$ cat config.mk
export PLATFORM = asap7
export DESIGN_NAME = ras_stack
export DESIGN_NICKNAME = d
export VERILOG_FILES = /design/src/rtl/core_types_pkg.sv /design/src/rtl/ras_stack.sv
export SDC_FILE = /design/constraint.sdc
export NUM_CORES = 1
export LEC_CHECK = 0
export ABC_AREA = 1
export BUFFER_PORTS_ARGS = -buffer_cell BUFx4_ASAP7_75t_R
export CORE_ASPECT_RATIO = 0.5
export CORE_MARGIN = 1.2
export CORE_UTILIZATION = 50
export CORNER = TC
export CTS_BUF_LIST = BUFx8_ASAP7_75t_R
export DETAILED_ROUTE_END_ITERATION = 8
export GPL_ROUTABILITY_DRIVEN = 0
export MAX_ROUTING_LAYER = M5
export PLACE_DENSITY = 0.73
export SYNTH_ARGS = -nofsm -noshare
export SYNTH_HDL_FRONTEND = slang
export SYNTH_SLANG_ARGS = --single-unit
$ cat constraint.sdc
# times in ps, capacitances in fF
create_clock -name CLK -period 280 [get_ports CLK]
set_input_delay 56 -clock CLK [delete_from_list [all_inputs] [get_ports CLK]]
set_output_delay 56 -clock CLK [all_outputs]
set_load 2 [all_outputs]
$ cat src/rtl/core_types_pkg.sv
// Shared frontend types and sizing constants.
//   RAS_ENTRIES       return address stack depth (power of 2)
//   RAS_INDEX_WIDTH   width of the RAS top pointer
//   RAS_TARGET_WIDTH  width of a stored return target, PC[31:1]
//   ras_checkpoint_t  {index, count} snapshot taken by fetch and restored on mispredict
//   ras_action_e      fetch-side action decoded from link/ret
package core_types_pkg;

  localparam int unsigned RAS_ENTRIES      = 8;
  localparam int unsigned RAS_INDEX_WIDTH  = $clog2(RAS_ENTRIES);
  localparam int unsigned RAS_TARGET_WIDTH = 31;

  typedef struct packed {
    logic [RAS_INDEX_WIDTH-1:0] index;
    logic [RAS_INDEX_WIDTH:0]   count;
  } ras_checkpoint_t;

  typedef enum logic [1:0] {
    RAS_HOLD    = 2'b00,
    RAS_PUSH    = 2'b01,
    RAS_POP     = 2'b10,
    RAS_REPLACE = 2'b11
  } ras_action_e;

endpackage

$ cat src/rtl/ras_stack.sv
// Circular return address stack for the fetch predictor path.
// Ports:
//   CLK, rst                 clock, synchronous active-high reset
//   link_valid/link_target   push a return address (predicted call)
//   ret_valid                pop (predicted return)
//   ret_target               top entry, combinational; stale when ras_empty
//   ras_empty                no valid entries
//   ras_index, ras_count     top pointer and occupancy for checkpointing
//   restore_*                mispredict restore of {index, count}, with optional
//                            push when the mispredicted instruction is a call
// Stack contents are never restored; only pointer and count are.
module ras_stack #(
  parameter int unsigned RAS_ENTRIES      = core_types_pkg::RAS_ENTRIES,
  parameter int unsigned RAS_INDEX_WIDTH  = $clog2(RAS_ENTRIES),
  parameter int unsigned RAS_TARGET_WIDTH = core_types_pkg::RAS_TARGET_WIDTH
) (
  input  logic                        CLK,
  input  logic                        rst,
  input  logic                        link_valid,
  input  logic [RAS_TARGET_WIDTH-1:0] link_target,
  input  logic                        ret_valid,
  output logic [RAS_TARGET_WIDTH-1:0] ret_target,
  output logic                        ras_empty,
  output logic [RAS_INDEX_WIDTH-1:0]  ras_index,
  output logic [RAS_INDEX_WIDTH:0]    ras_count,
  input  logic                        restore_valid,
  input  logic [RAS_INDEX_WIDTH-1:0]  restore_index,
  input  logic [RAS_INDEX_WIDTH:0]    restore_count,
  input  logic                        restore_link_valid,
  input  logic [RAS_TARGET_WIDTH-1:0] restore_link_target
);
  import core_types_pkg::*;

  localparam logic [RAS_INDEX_WIDTH:0]   FULL = (RAS_INDEX_WIDTH+1)'(RAS_ENTRIES);
  localparam logic [RAS_INDEX_WIDTH-1:0] ONE  = RAS_INDEX_WIDTH'(1);

  logic [RAS_TARGET_WIDTH-1:0] stack [RAS_ENTRIES];
  logic [RAS_INDEX_WIDTH-1:0]  top, top_nxt, wr_idx;
  logic [RAS_INDEX_WIDTH:0]    count, count_nxt;
  logic                        wr_en;
  logic [RAS_TARGET_WIDTH-1:0] wr_data;
  ras_action_e                 action;

  assign action = ras_action_e'({ret_valid, link_valid});

  always_comb begin
    top_nxt   = top;
    count_nxt = count;
    wr_en     = 1'b0;
    wr_idx    = top;
    wr_data   = link_target;
    if (restore_valid) begin
      // Restore wins over fetch; fetch link/ret are dropped this cycle.
      if (restore_link_valid) begin
        top_nxt   = restore_index + ONE;
        wr_en     = 1'b1;
        wr_idx    = restore_index + ONE;
        wr_data   = restore_link_target;
        count_nxt = (restore_count >= FULL) ? FULL : restore_count + 1'b1;
      end else begin
        top_nxt   = restore_index;
        count_nxt = restore_count;
      end
    end else begin
      unique case (action)
        RAS_PUSH: begin
          // Full stack: the oldest entry is overwritten, count stays saturated.
          top_nxt   = top + ONE;
          wr_en     = 1'b1;
          wr_idx    = top + ONE;
          count_nxt = (count >= FULL) ? FULL : count + 1'b1;
        end
        RAS_POP: begin
          // Pointer moves even when empty; count floors at zero.
          top_nxt   = top - ONE;
          count_nxt = (count == '0) ? '0 : count - 1'b1;
        end
        RAS_REPLACE: begin
          wr_en = 1'b1;
        end
        default: ;
      endcase
    end
  end

  always_ff @(posedge CLK) begin
    if (rst) begin
      for (int unsigned i = 0; i < RAS_ENTRIES; i++) stack[i] <= '0;
      top   <= '0;
      count <= '0;
    end else begin
      top   <= top_nxt;
      count <= count_nxt;
      if (wr_en) stack[wr_idx] <= wr_data;
    end
  end

  assign ret_target = stack[top];
  assign ras_empty  = (count == '0);
  assign ras_index  = top;
  assign ras_count  = count;

endmodule
# ---- After elaboration in Yosys (flattened, before gate mapping)
# Memories as Yosys holds them, arrays and structs flattened. A register that Yosys moved wholly into a read port is not among the register bits.
# Index checks and enable logic that the tools add are counted.
# Widths: inputs -> output; s select.
dict set report op_classes {
  addsub 6
  order_cmp 2
  n_eq_ne 3
  muxes 27
  reduce_logical 4
}
# op n
set op_table {}
lappend op_table {{$mux 31} 3}
lappend op_table {{$reduce_or 31->1} 1}
lappend op_table {{$mux 3} 8}
lappend op_table {{$mux 4} 5}
lappend op_table {{$mux 1} 9}
lappend op_table {{$add 4x1->4 const B} 2}
lappend op_table {{$ge 4x4->1 const B} 2}
lappend op_table {{$pmux 4 s2} 1}
lappend op_table {{$add 3x1->3 const B} 2}
lappend op_table {{$pmux 3 s2} 1}
lappend op_table {{$eq 2x2->1 const B} 2}
lappend op_table {{$logic_not 4->1} 1}
lappend op_table {{$sub 4x1->4 const B} 1}
lappend op_table {{$reduce_bool 3->1} 1}
lappend op_table {{$sub 3x1->3 const B} 1}
lappend op_table {{$eq 2x1->1 const B} 1}
lappend op_table {{$reduce_or 2->1} 1}
dict set report totals {
  register_bits 7
  mem_bits_rw 248
  input_bits 75
  elab_cells 45
  mem_count 1
}
# name depth width rd rd_clocked_by_memory_dff wr line
set memory_table {}
lappend memory_table {stack 8 31 1 1 8 ras_stack.sv:37} ;# logic [RAS_TARGET_WIDTH-1:0] stack [RAS_ENTRIES];

# ---- Longest topological paths before layout
# Gate-level depths: netlist of the first run.
dict set report logic_depth {
  depth_word 9
  depth_mapped 12
  depth_no_buf 9
}

# ---- Worst setup path before layout of the first run
# Ideal clock, no wire load.
dict set report synth_timing {
  path_kind {register to register}
  start {register top[1], in the netlist ras_index[1]}
  end {memory stack[7][0]}
  setup_time_ps 21.2
  arrival_ps 260.0
  required_ps 258.8
  slack_ps -1.2
  stages_incl_launch_ff 11
  n_path_buf 3
  synth_period_minus_slack_ps 281.2
  path_cell_list {DFFHQNx1 BUFx12f NAND2x1 AOI21x1 NOR2x1 NOR2x2 AOI21x1 BUFx3 BUFx3 NAND3x1 OAI21x1}
}
# item line
set synth_lines {}
lappend synth_lines {{start, declared} ras_stack.sv:38} ;# logic [RAS_INDEX_WIDTH-1:0] top, top_nxt, wr_idx;
lappend synth_lines {{start signal, assigned} ras_stack.sv:92} ;# top <= top_nxt;
lappend synth_lines {{end, declared} ras_stack.sv:37}

==> metrics.txt, run 1 <==
flops & latches, synth=roughly 260; hpwl dp=approximately 3.4 mm; total power=around 3.2 mW; final critical-path required period=411 ps; later-pin clock latency in the skew report=about 87 ps; DR vias=17100; Core Box Area=roughly 420 µm²; pins over their slew limit=0; first-iteration detailed-routing DRC count=361; crit end category=output pin; H-tree Lvls=1; Finished Layout Cells=approximately 1900; final core occ=0.702; clk_skew=approximately 6.2 ps; Place WS=-39.0 ps; Final Hold Viols=0; Worst R2R Setup Slack=-50 ps; post-route worst setup slack=-131 ps; Area Growth Syn to Fin=37.2%; Slew headroom=0.729; max frequency=2.43 GHz; first-pass GRT wire length=9.12 mm; global route total overflow=0; worst vdd ir=3.76 mV; I/O pins=approximately 110; width of the chip=between 30 and 40 µm; commonest non-fill, non-tap cells in the layout=AO21x1 (356), OAI21x1 (271), DFFHQNx1 (256); multi-input logic area=roughly 140 µm²; commonest non-fill, non-tap cell in the layout=AO21x1; worst r2r src=ras_index[1]; Sw Share=0.334; Hold Path Depth=5; vias per inst=approximately 9; Filler Cells Inserted=1379; placed inst area=around 240 µm²; drt total wl=between 6 and 7 mm; register area=75.3 µm²; root buf cell=BUFx8; internal cell power=around 2.1 mW; WL/cell=3.54 µm; Die Area=538 µm²; Critical Path Source Type=flop; layout cell share with drive strength beyond 1=0.372; Mapped Area=213 µm²; TNS Setup=-12159 ps; vias in the first global route=between 15000 and 20000; Worst R2R End=stack[4][13]; Post-Syn Area per Cell=roughly 0.14 µm²; post-route ant nets=0; Worst Hold Endpoint=ras_count[2]; Cells after Synth=around 1500; FP Rows=53; Sw Pwr=~1.1 mW; die height=~17 µm; post-route cell area=around 300 µm²; Pleak=301 nW; Starting Density=0.512; Clock Sinks=between 200 and 300; Clock transition at path regs=18 ps; drt first pass iters=6; register share of total power=0.368; Final #Nets=about 1900; TritonCTS clock tree=built; Final Setup Violations=280; PwrDens=10900 nW/µm²; DRC viols=0; max cap viols=0; worst reg-to-reg path cell count=14; Clock power frac=0.285; logic gate share of total power=0.347; Synth cell types=34; yosys warns=1; deepest clock path buffer count=3; Hold Startpoint=restore_count[2]; CTS Buf Count=29; crit path DAT=355 ps; Crit Path Class=flop to output pin; Inst Count DP=1766; worst-margin pin slew=between 80 and 90 ps; largest net degree at the start of global routing=45; status=complete, but fails checks; Seq/Total Area, Yosys=0.352; Post-CTS Hold Fix Bufs=0; Worst EP required=around 220 ps; Hold Slack=23.0 ps; fin crit share=1.47; RSZ-0062 raised after global routing=true; IO buf count=approximately 110; syn_nets=roughly 1600; Diodes inserted=0; crit path max fanout=8; hold crit path type=primary input to flop; violated checks=setup timing; GRT Total Usage=0.177
## power by group through the flow
stage | clock [mW] | combinational, mW | sequential (mW)
after detailed placement | 0 | 0.767 | 1.21
after floorplan | 0 | 0.558 | 1.21
after global placement | 0 | 0.760 | 1.21
final | 0.911 | 1.11 | 1.18
after global routing | 0.933 | 1.13 | 1.18
after CTS | 0.885 | 1.02 | 1.18
## synth_stat cells
| master | n | share of area |
|---|---|---|
| AND4x1 | 1 | 0.00048 |
| INVx11 | 1 | 0.00089 |
| OAI21x1 | 271 | 0.15 |
| DFFHQNx1 | 258 | 0.35 |
| NOR2x2 | 5 | 0.0034 |
| OA21x2 | 1 | 0.00048 |
| NAND3x1 | 251 | 0.19 |
| AOI21x1 | 22 | 0.012 |
| XOR2x2 | 1 | 0.00075 |
| AOI221x1 | 1 | 0.00096 |
| BUFx4 | 3 | 0.0014 |
| BUFx4f | 12 | 0.0066 |
| BUFx3 | 36 | 0.015 |
| AND3x1 | 34 | 0.014 |
| BUFx2 | 85 | 0.029 |
| NAND2x1 | 44 | 0.018 |
| NAND2x2 | 7 | 0.0048 |
| INVx1 | 21 | 0.0043 |
| NOR3x2 | 2 | 0.0027 |
| OA211x2 | 2 | 0.0011 |
| BUFx6f | 35 | 0.024 |
| AOI22x1 | 1 | 0.00068 |
| OR3x1 | 5 | 0.0020 |
| INVx8 | 1 | 0.00068 |
| INVx4 | 1 | 0.00041 |
| NOR3x1 | 2 | 0.0015 |
| INVx5 | 2 | 0.00096 |
| BUFx12f | 6 | 0.0074 |
| AO21x1 | 356 | 0.15 |
| NOR2x1 | 16 | 0.0066 |
| XNOR2x2 | 1 | 0.00075 |
| AND2x2 | 5 | 0.0020 |
| AO21x2 | 1 | 0.00048 |
| INVx2 | 7 | 0.0019 |
## worst max path at each step
stage	start	endpoint	slack (ps)	cells past startpoint
floorplan	ras_index[1]	stack[7][0]	-1	10
global placement	link_valid	stack[1][4]	-35	11
detailed placement	link_valid	stack[0][8]	-39	11
CTS	flop	ret_target[17]	-115	8
global route	flop	ret_target[18]	-136	8
finish	flop	ret_target[18]	-131	8
## repair_timing
item,in CTS,in global routing
gates resized for setup,376,128
cloned,50,9
endpoints found under the setup margin,264,282
setup buffers,60,14
pin swaps,84,114
## layer usage
layer  vias to the layer above  routed length [µm]  share of wire  track usage
M4                         327                1040           0.15       0.0369
M2                        9379                1960           0.29        0.298
M3                        1675                3490           0.51        0.296
M1                        5698                   -              -            -
M6                           0                   0              0            -
M5                           0                 353          0.052       0.0265
M7                           -                   0              0            -
## final cells by class
cell class	instances	area share
Inverter	33	0.00747
Timing Repair Buffer	430	0.224
Clock inverter	13	0.00264
Clock buffer	39	0.0233
Tap cell	133	0.0132
Sequential cell	258	0.257
Multi-Input combinational cell	1029	0.472
Timing Repair inverter	1	0.000349
## sequential cells by signal, summed over array words and instances (netlist names), named ones only
| register | cells |
|---|---|
| ras_count | 4 |
| ras_index | 3 |
| stack | 248 |
## worst max-delay path, cell delays in order, from the launching register on
cell and delay [ps]:
DFFHQNx3 77, BUFx12f 29, BUFx12f 21, BUFx12f 20, AO21x1 24, AO21x1 25, AO21x1 26, NAND2x1 17
BUFx4f 21
## kinds of logic after synthesis
family / count (synthesis) / share of synthesized area
compound gates: 655 / 0.310
simple gates: 372 / 0.244
flops: 258 / 0.352
buf+inv: 210 / 0.0922
xor+xnor: 2 / 0.00150
Power figures use the tool's default switching activity.
==> run 2: changes to the inputs <==
==> constraint.sdc (replaced) <==
# times in ps, capacitances in fF
create_clock -name CLK -period 280 [get_ports CLK]
set_input_delay 56 -clock CLK [delete_from_list [all_inputs] [get_ports CLK]]
set_output_delay 56 -clock CLK [all_outputs]
set_load 10 [all_outputs]
==> run 2 against run 1 <==
- the flow still finishes with violations (setup timing)
- setup slack got worse by 1.9 ps
- clock skew rose by 0.13 ps
- flip-flop and latch count did not move
- first-iteration DRC count rose by 1.7%
- non-clock buffer count fell by 9
- sequential share of layout area rose by 0.45 points
- die area did not move
- final area fell by 1.7%
- critical path depth fell by 1
- sequential power barely moved
- core utilization fell by 1.2 points
- clock power fell by 4.2%
- largest cell class unchanged
==> metrics.txt, run 2 (same netlist as run 1, synthesis figures left out) <==
register area=75.3 µm² (about the same); first-iteration detailed-routing DRC count=367 (+1.7%); M4 wire length=816 µm (-22%); Place WS=-38.6 ps (+0.361 ps); max cap viols=0 (unchanged); Slew headroom=0.746 (+0.0167); multi-input logic area=138 µm² (-0.22%); Hold Slack=21.2 ps (-1.81 ps); vias per inst=8.42 (-4.6%); drt first pass iters=4 (-2); Critical Path Source Type=flop; Starting Density=0.512 (unchanged); PwrDens=11200 nW/µm² (+2.3%); CP peak stage delay=88 ps (+10 ps); final critical-path required period=413 ps (+1.87 ps); slowest CP cell=DFFHQNx3; CTS Buf Count=29 (unchanged); Final Hold Viols=0 (unchanged); Final #Nets=1849 (-0.43%); I/O pins=114 (unchanged); worst-margin pin slew=81.2 ps (-5.34 ps); Filler Cells Inserted=1490 (+8.0%); H-tree Lvls=1 (unchanged); Core Box Area=417 µm² (unchanged); crit end category=output pin; worst vdd ir=3.74 mV (-0.59%); pins over their slew limit=0 (unchanged); first-pass GRT wire length=8.28 mm (-9.2%); WL/cell=3.07 µm (-13%); DRC viols=0 (unchanged); crit path DAT=357 ps (+2 ps); Clock Sinks=258 (unchanged); IO buf count=113 (unchanged); width of the chip=31.6 µm (unchanged); GRT Total Usage=0.157 (-0.0200); root buf cell=BUFx8; M2 WL=1.90 mm (-3.0%); final core occ=0.690 (-0.0117); commonest non-fill, non-tap cells in the layout=AO21x1 (349), OAI21x1 (271), DFFHQNx1 (254); max frequency=2.42 GHz (-0.45%); worst r2r src=ras_index[0]; RSZ-0062 raised after global routing=true; Worst EP required=224 ps (about the same); global route total overflow=0 (unchanged); FP Rows=53 (unchanged); Crit Path Class=flop to output pin; Clock transition at path regs=17 ps (about the same); most frequent CP cell=AO21x1; drt total wl=5.93 mm (-13%); Diodes inserted=0 (unchanged); fin crit share=1.47 (+0.00668); Pleak=291 nW (-3.2%); Die Area=538 µm² (unchanged); post-route ant nets=0 (unchanged); Hold Path Depth=3 (-2); post-route worst setup slack=-133 ps (-1.87 ps); DR WL M3=2.98 mm (-14%); deepest clock path buffer count=3 (unchanged); Hold Startpoint=rst; hold crit path type=primary input to flop; TritonCTS clock tree=built; DR vias=16200 (-4.9%); Area Growth Syn to Fin=34.9%; later-pin clock latency in the skew report=87 ps (about the same); largest net degree at the start of global routing=32 (-29%); die height=17.0 µm (unchanged); layout cell share with drive strength beyond 1=0.381 (+0.00925); commonest non-fill, non-tap cell in the layout=AO21x1; vias in the first global route=14900 (-3.9%); violated checks=setup timing; most flop-heavy register=stack; worst reg-to-reg path cell count=13 (-1); status=complete, but fails checks; Cell Chain, Critical Path=BUFx12f, BUFx6f, AO21x1, AO21x1, AO21x1, NAND2x2, BUFx6f; Final Setup Violations=280 (unchanged); crit path max fanout=8 (unchanged); max FFs per register=248 (unchanged); clk_skew=6.36 ps (+0.128 ps); Post-CTS Hold Fix Bufs=0 (unchanged); hpwl dp=3.45 mm (+0.30%)
[run 2: cell types whose count changed in the layout (fill, tap and decap cells not counted), sizes merged]
| cell | delta |
|---|---|
| CKINVDC | +1 |
| INV | +3 |
| BUF | -11 |
[run 2: area by class of cell]
| type | count | area share |
|---|---|---|
| Multi-Input combinational cell | 1029 | 0.479 |
| Sequential cell | 258 | 0.262 |
| Timing Repair Buffer | 421 | 0.211 |
| Clock buffer | 37 | 0.0225 |
| Tap cell | 133 | 0.0135 |
| Inverter | 33 | 0.00755 |
| Clock inverter | 16 | 0.00380 |
| Timing Repair inverter | 2 | 0.000861 |
[run 2: repair_timing]
item | CTS | global route
cloned | 34 | 18
setup buffers | 37 | 21
setup endpoints to repair | 246 | 285
gates resized for setup | 275 | 176
pin swaps | 36 | 67
[run 2: final timing paths]
check                        end  slack, ps
setup / recovery  ret_target[14]       -133
hold / removal              flop         21
setup reg to reg    stack[6][17]        -46
hold reg to reg     stack[3][12]         51
[run 2: worst max-delay path, delay by kind of cell, from the launching register on]
kind	cells	cell delay, ps
compound gates	3	75
simple gates	1	17
flops	1	88
buf+inv	3	81
[run 2: where the power goes]
part	switching [mW]	internal (mW)	leakage [nW]	total, mW
clock network	0.414	0.459	9.56	0.873
logic	0.669	0.498	225	1.17
registers	0.0293	1.15	57.0	1.18
total	1.11	2.11	291	3.22
[run 2: metal layers]
| layer | part of all wire | track usage |
|---|---|---|
| M5 | 0.038 | 0.0247 |
| M7 | 0 | - |
| M4 | 0.14 | 0.0255 |
| M3 | 0.50 | 0.261 |
| M2 | 0.32 | 0.272 |
| M6 | 0 | - |
[run 2: per-stage QoR]
step / total power [mW] / instances / area [µm²] / setup TNS (ps)
floorplan: 1.89 / 1497 / 216 / -645
global placement: 2.10 / 1778 / 239 / -7649
detailed placement: 2.11 / 1778 / 239 / -8430
CTS: 3.09 / 1901 / 272 / -9913
global route: 3.28 / 1929 / 288 / -14287
finish: 3.22 / 1929 / 288 / -12179
==> run 3: changes to the inputs <==
- ABC_AREA: 1 -> default
==> run 3 against run 2 <==
- the run still ends with setup timing unresolved
- first-iteration DRC count up 7.4%
- hold slack worse by 13 ps
- global-route usage up 1.2 points
- die area down 5.7%
- core utilization down 5.7 points
- clock skew up 0.70 ps
- sequential share of layout area up 4.5 points
- flip-flop and latch count unchanged
- register-to-register slack worse by 32 ps
- sequential power up 4%
- critical path type unchanged
- critical endpoint is now ret_target[1]
- largest cell class unchanged
==> metrics.txt, run 3 <==
status=complete, but fails checks; violated checks=setup timing; Synth top area share=0.376 (+0.0238); Filler Cells Inserted=1812 (+22%); flops & latches, synth=258 (unchanged); GRT Total Usage=0.170 (+0.0123); Slew headroom=0.144 (-0.602); DR vias=16500 (+1.9%); Cells after Synth=1568 (+4.7%); commonest non-fill, non-tap cell in the layout=DFFHQNx1; worst-margin pin slew=274 ps (+193 ps); hold crit path type=primary input to flop; Crit Path Class=flop to output pin; Post-CTS Hold Fix Bufs=0 (unchanged); post-route worst setup slack=-131 ps (+1.59 ps); TritonCTS clock tree=built; max frequency=2.43 GHz (+0.39%); Final #Nets=1842 (-0.38%); hpwl dp=3.48 mm (+0.67%); fin crit share=1.47 (-0.00569); max cap viols=0 (unchanged); total power=3.09 mW (-4.1%); PwrDens=12600 nW/µm² (+12%); IO buf count=113 (unchanged); Hold Slack=8.18 ps (-13.0 ps); pins over their slew limit=0 (unchanged); DRC viols=0 (unchanged); final critical-path required period=411 ps (-1.59 ps); commonest non-fill, non-tap cells in the layout=DFFHQNx1 (255), OAI21x1 (251), OR3x1 (161), OA21x2 (161), INVx1 (119); root buf cell=BUFx8; Inst Count DP=1775 (-0.17%); drt total wl=5.71 mm (-3.7%); deepest clock path buffer count=3 (unchanged); Hold Startpoint=rst; Clock transition at path regs=17 ps (about the same); register share of total power=0.398 (+0.032); most common cell in the netlist=DFFHQNx1; Post-Syn Area per Cell=0.128 µm² (-11%); Worst R2R Setup Slack=-78 ps (-32 ps); Seq/Total Area, Yosys=0.376 (+0.0238); clk_skew=7.06 ps (+0.700 ps); Synth top cells by count=DFFHQNx1 (258), OAI21x1 (251), OR3x1 (163); Final Hold Viols=0 (unchanged); Sw Pwr=0.975 mW (-12%); post-route ant nets=0 (unchanged); Sw Share=0.316 (-0.0296); FP Rows=51 (-3.8%); syn_nets=1643 (+4.5%); Starting Density=0.515 (+0.00361); first-iteration detailed-routing DRC count=394 (+7.4%); Synth cell types=34 (unchanged); Critical Path Source Type=flop; internal cell power=2.11 mW (+0.23%); first-pass GRT wire length=8.37 mm (+1.1%); vias per inst=8.64 (+2.6%); CTS Buf Count=28 (-3.4%); Die Area=507 µm² (-5.7%); I/O pins=114 (unchanged); dominant synthesized flop cell=DFFHQNx1; most flop-heavy register=stack; logic gate share of total power=0.336 (-0.027); Diodes inserted=0 (unchanged); Pleak=282 nW (-3.1%); crit end category=output pin; layout cell share with drive strength beyond 1=0.395 (+0.0137); RSZ-0062 raised after global routing=true; Synth area leaders=DFFHQNx1 (38%), OAI21x1 (15%), OA21x2 (8.2%), OR3x1 (7.1%), OA211x2 (5.8%); drt first pass iters=5 (+1); crit path DAT=355 ps (-2 ps); Synth area leader=DFFHQNx1; Area Growth Syn to Fin=22.9%; Finished Layout Cells=1915 (-0.73%); width of the chip=30.7 µm (-3.0%); vias in the first global route=14700 (-1.0%); global route total overflow=0 (unchanged); Clock Sinks=258 (unchanged); crit path max fanout=5 (-3); Worst EP required=224 ps (about the same); Core Box Area=388 µm² (-7.0%); H-tree Lvls=1 (unchanged); yosys warns=1 (unchanged); later-pin clock latency in the skew report=87 ps (about the same); WL/cell=2.98 µm (-3.0%); largest net degree at the start of global routing=90 (+180%); worst r2r src=ras_index[0]; Clock power frac=0.266 (-0.005); Async SR Flop Fraction=0 (unchanged); max FFs per register=248 (unchanged); Final Setup Violations=281 (+0.36%); die height=16.5 µm (-2.8%); Mapped Area=200 µm² (-6.3%); worst vdd ir=4.89 mV (+31%)
## run 3: cell count changes after synthesis, moves of 17 or more
cell | previous run | this run
AO21x1 | 356 | 105
BUFx2 | 85 | 124
BUFx3 | 36 | 19
BUFx6f | 35 | 3
INVx1 | 21 | 111
NAND2x1 | 44 | 101
NAND3x1 | 251 | 4
OA211x2 | 2 | 99
OA21x2 | 1 | 161
OAI21x1 | 271 | 251
OR2x2 | 0 | 34
OR3x1 | 5 | 163
## run 3: timing repair
action / 4_1_cts / 5_1_grt
endpoints found under the setup margin: 285 / 285
pin swaps: 74 / 45
setup buffers: 39 / 7
hold endpoints to repair: 0 / 0
gates cloned: 48 / 5
resized for setup: 285 / 41
## run 3: through the flow
| stage | worst slack (ps) | util | area (µm²) | setup TNS (ps) |
|---|---|---|---|---|
| CTS | -128 | 0.627 | 243 | -16915 |
| floorplan | -45.7 | - | 202 | -8419 |
| global route | -139 | 0.633 | 246 | -19533 |
| detailed placement | -58.2 | 0.558 | 217 | -13790 |
| finish | -131 | 0.633 | 246 | -18272 |
| global placement | -53.7 | 0.558 | 217 | -12763 |
## run 3: critical path, cell delays in order, from the launching register on
cell and delay, ps:
DFFHQNx3 83, BUFx6f 28, INVx6 11, BUFx12f 19, BUFx12f 18, BUFx12f 18, OAI21x1 10, AO21x1 25
OA21x2 27, BUFx6f 23
## run 3: layout make-up
class / count / area (µm²) / share of cell area
flip-flops and latches: 258 / 75.3 / 0.306
clock buffers: 35 / 6.12 / 0.0249
multi-input cells: 1045 / 109 / 0.443
repair buffers: 322 / 45.9 / 0.187
clock inverters: 15 / 0.671 / 0.00273
well taps: 128 / 3.73 / 0.0152
inverters: 112 / 5.19 / 0.0211
## run 3: cells by family (layout without fill, tap and decap cells)
| group | after synthesis | in the layout | share of synthesized area |
|---|---|---|---|
| buf+inv | 265 | 484 | 0.0866 |
| xor+xnor | 8 | 8 | 0.00642 |
| compound gates | 668 | 668 | 0.366 |
| flops | 258 | 258 | 0.376 |
| simple gates | 369 | 369 | 0.164 |
## run 3: metal layers
| metal | routed length (µm) | vias up | track usage |
|---|---|---|---|
| M1 | - | 5883 | - |
| M2 | 2020 | 9074 | 0.323 |
| M3 | 2590 | 1422 | 0.246 |
| M4 | 958 | 162 | 0.0452 |
| M5 | 145 | 0 | 0.0211 |
| M6 | 0 | 0 | - |
| M7 | 0 | - | - |
## run 3: path summary, 6_finish.rpt
check | end | cells after the start
worst max-delay path | ret_target[1] | 9
worst min-delay path | stack[5][9] | 3
worst max register to register | stack[5][24] | 10
worst min register to register | stack[5][23] | 2
## run 3: power by group through the flow
stage          sequential, mW  combinational, mW  clock (mW)
2_1_floorplan            1.26              0.651           0
6_report                 1.23               1.04       0.821
5_1_grt                  1.23               1.06       0.851
4_1_cts                  1.23               1.01       0.815
3_3_place_gp             1.27              0.835           0
3_5_place_dp             1.27              0.841           0
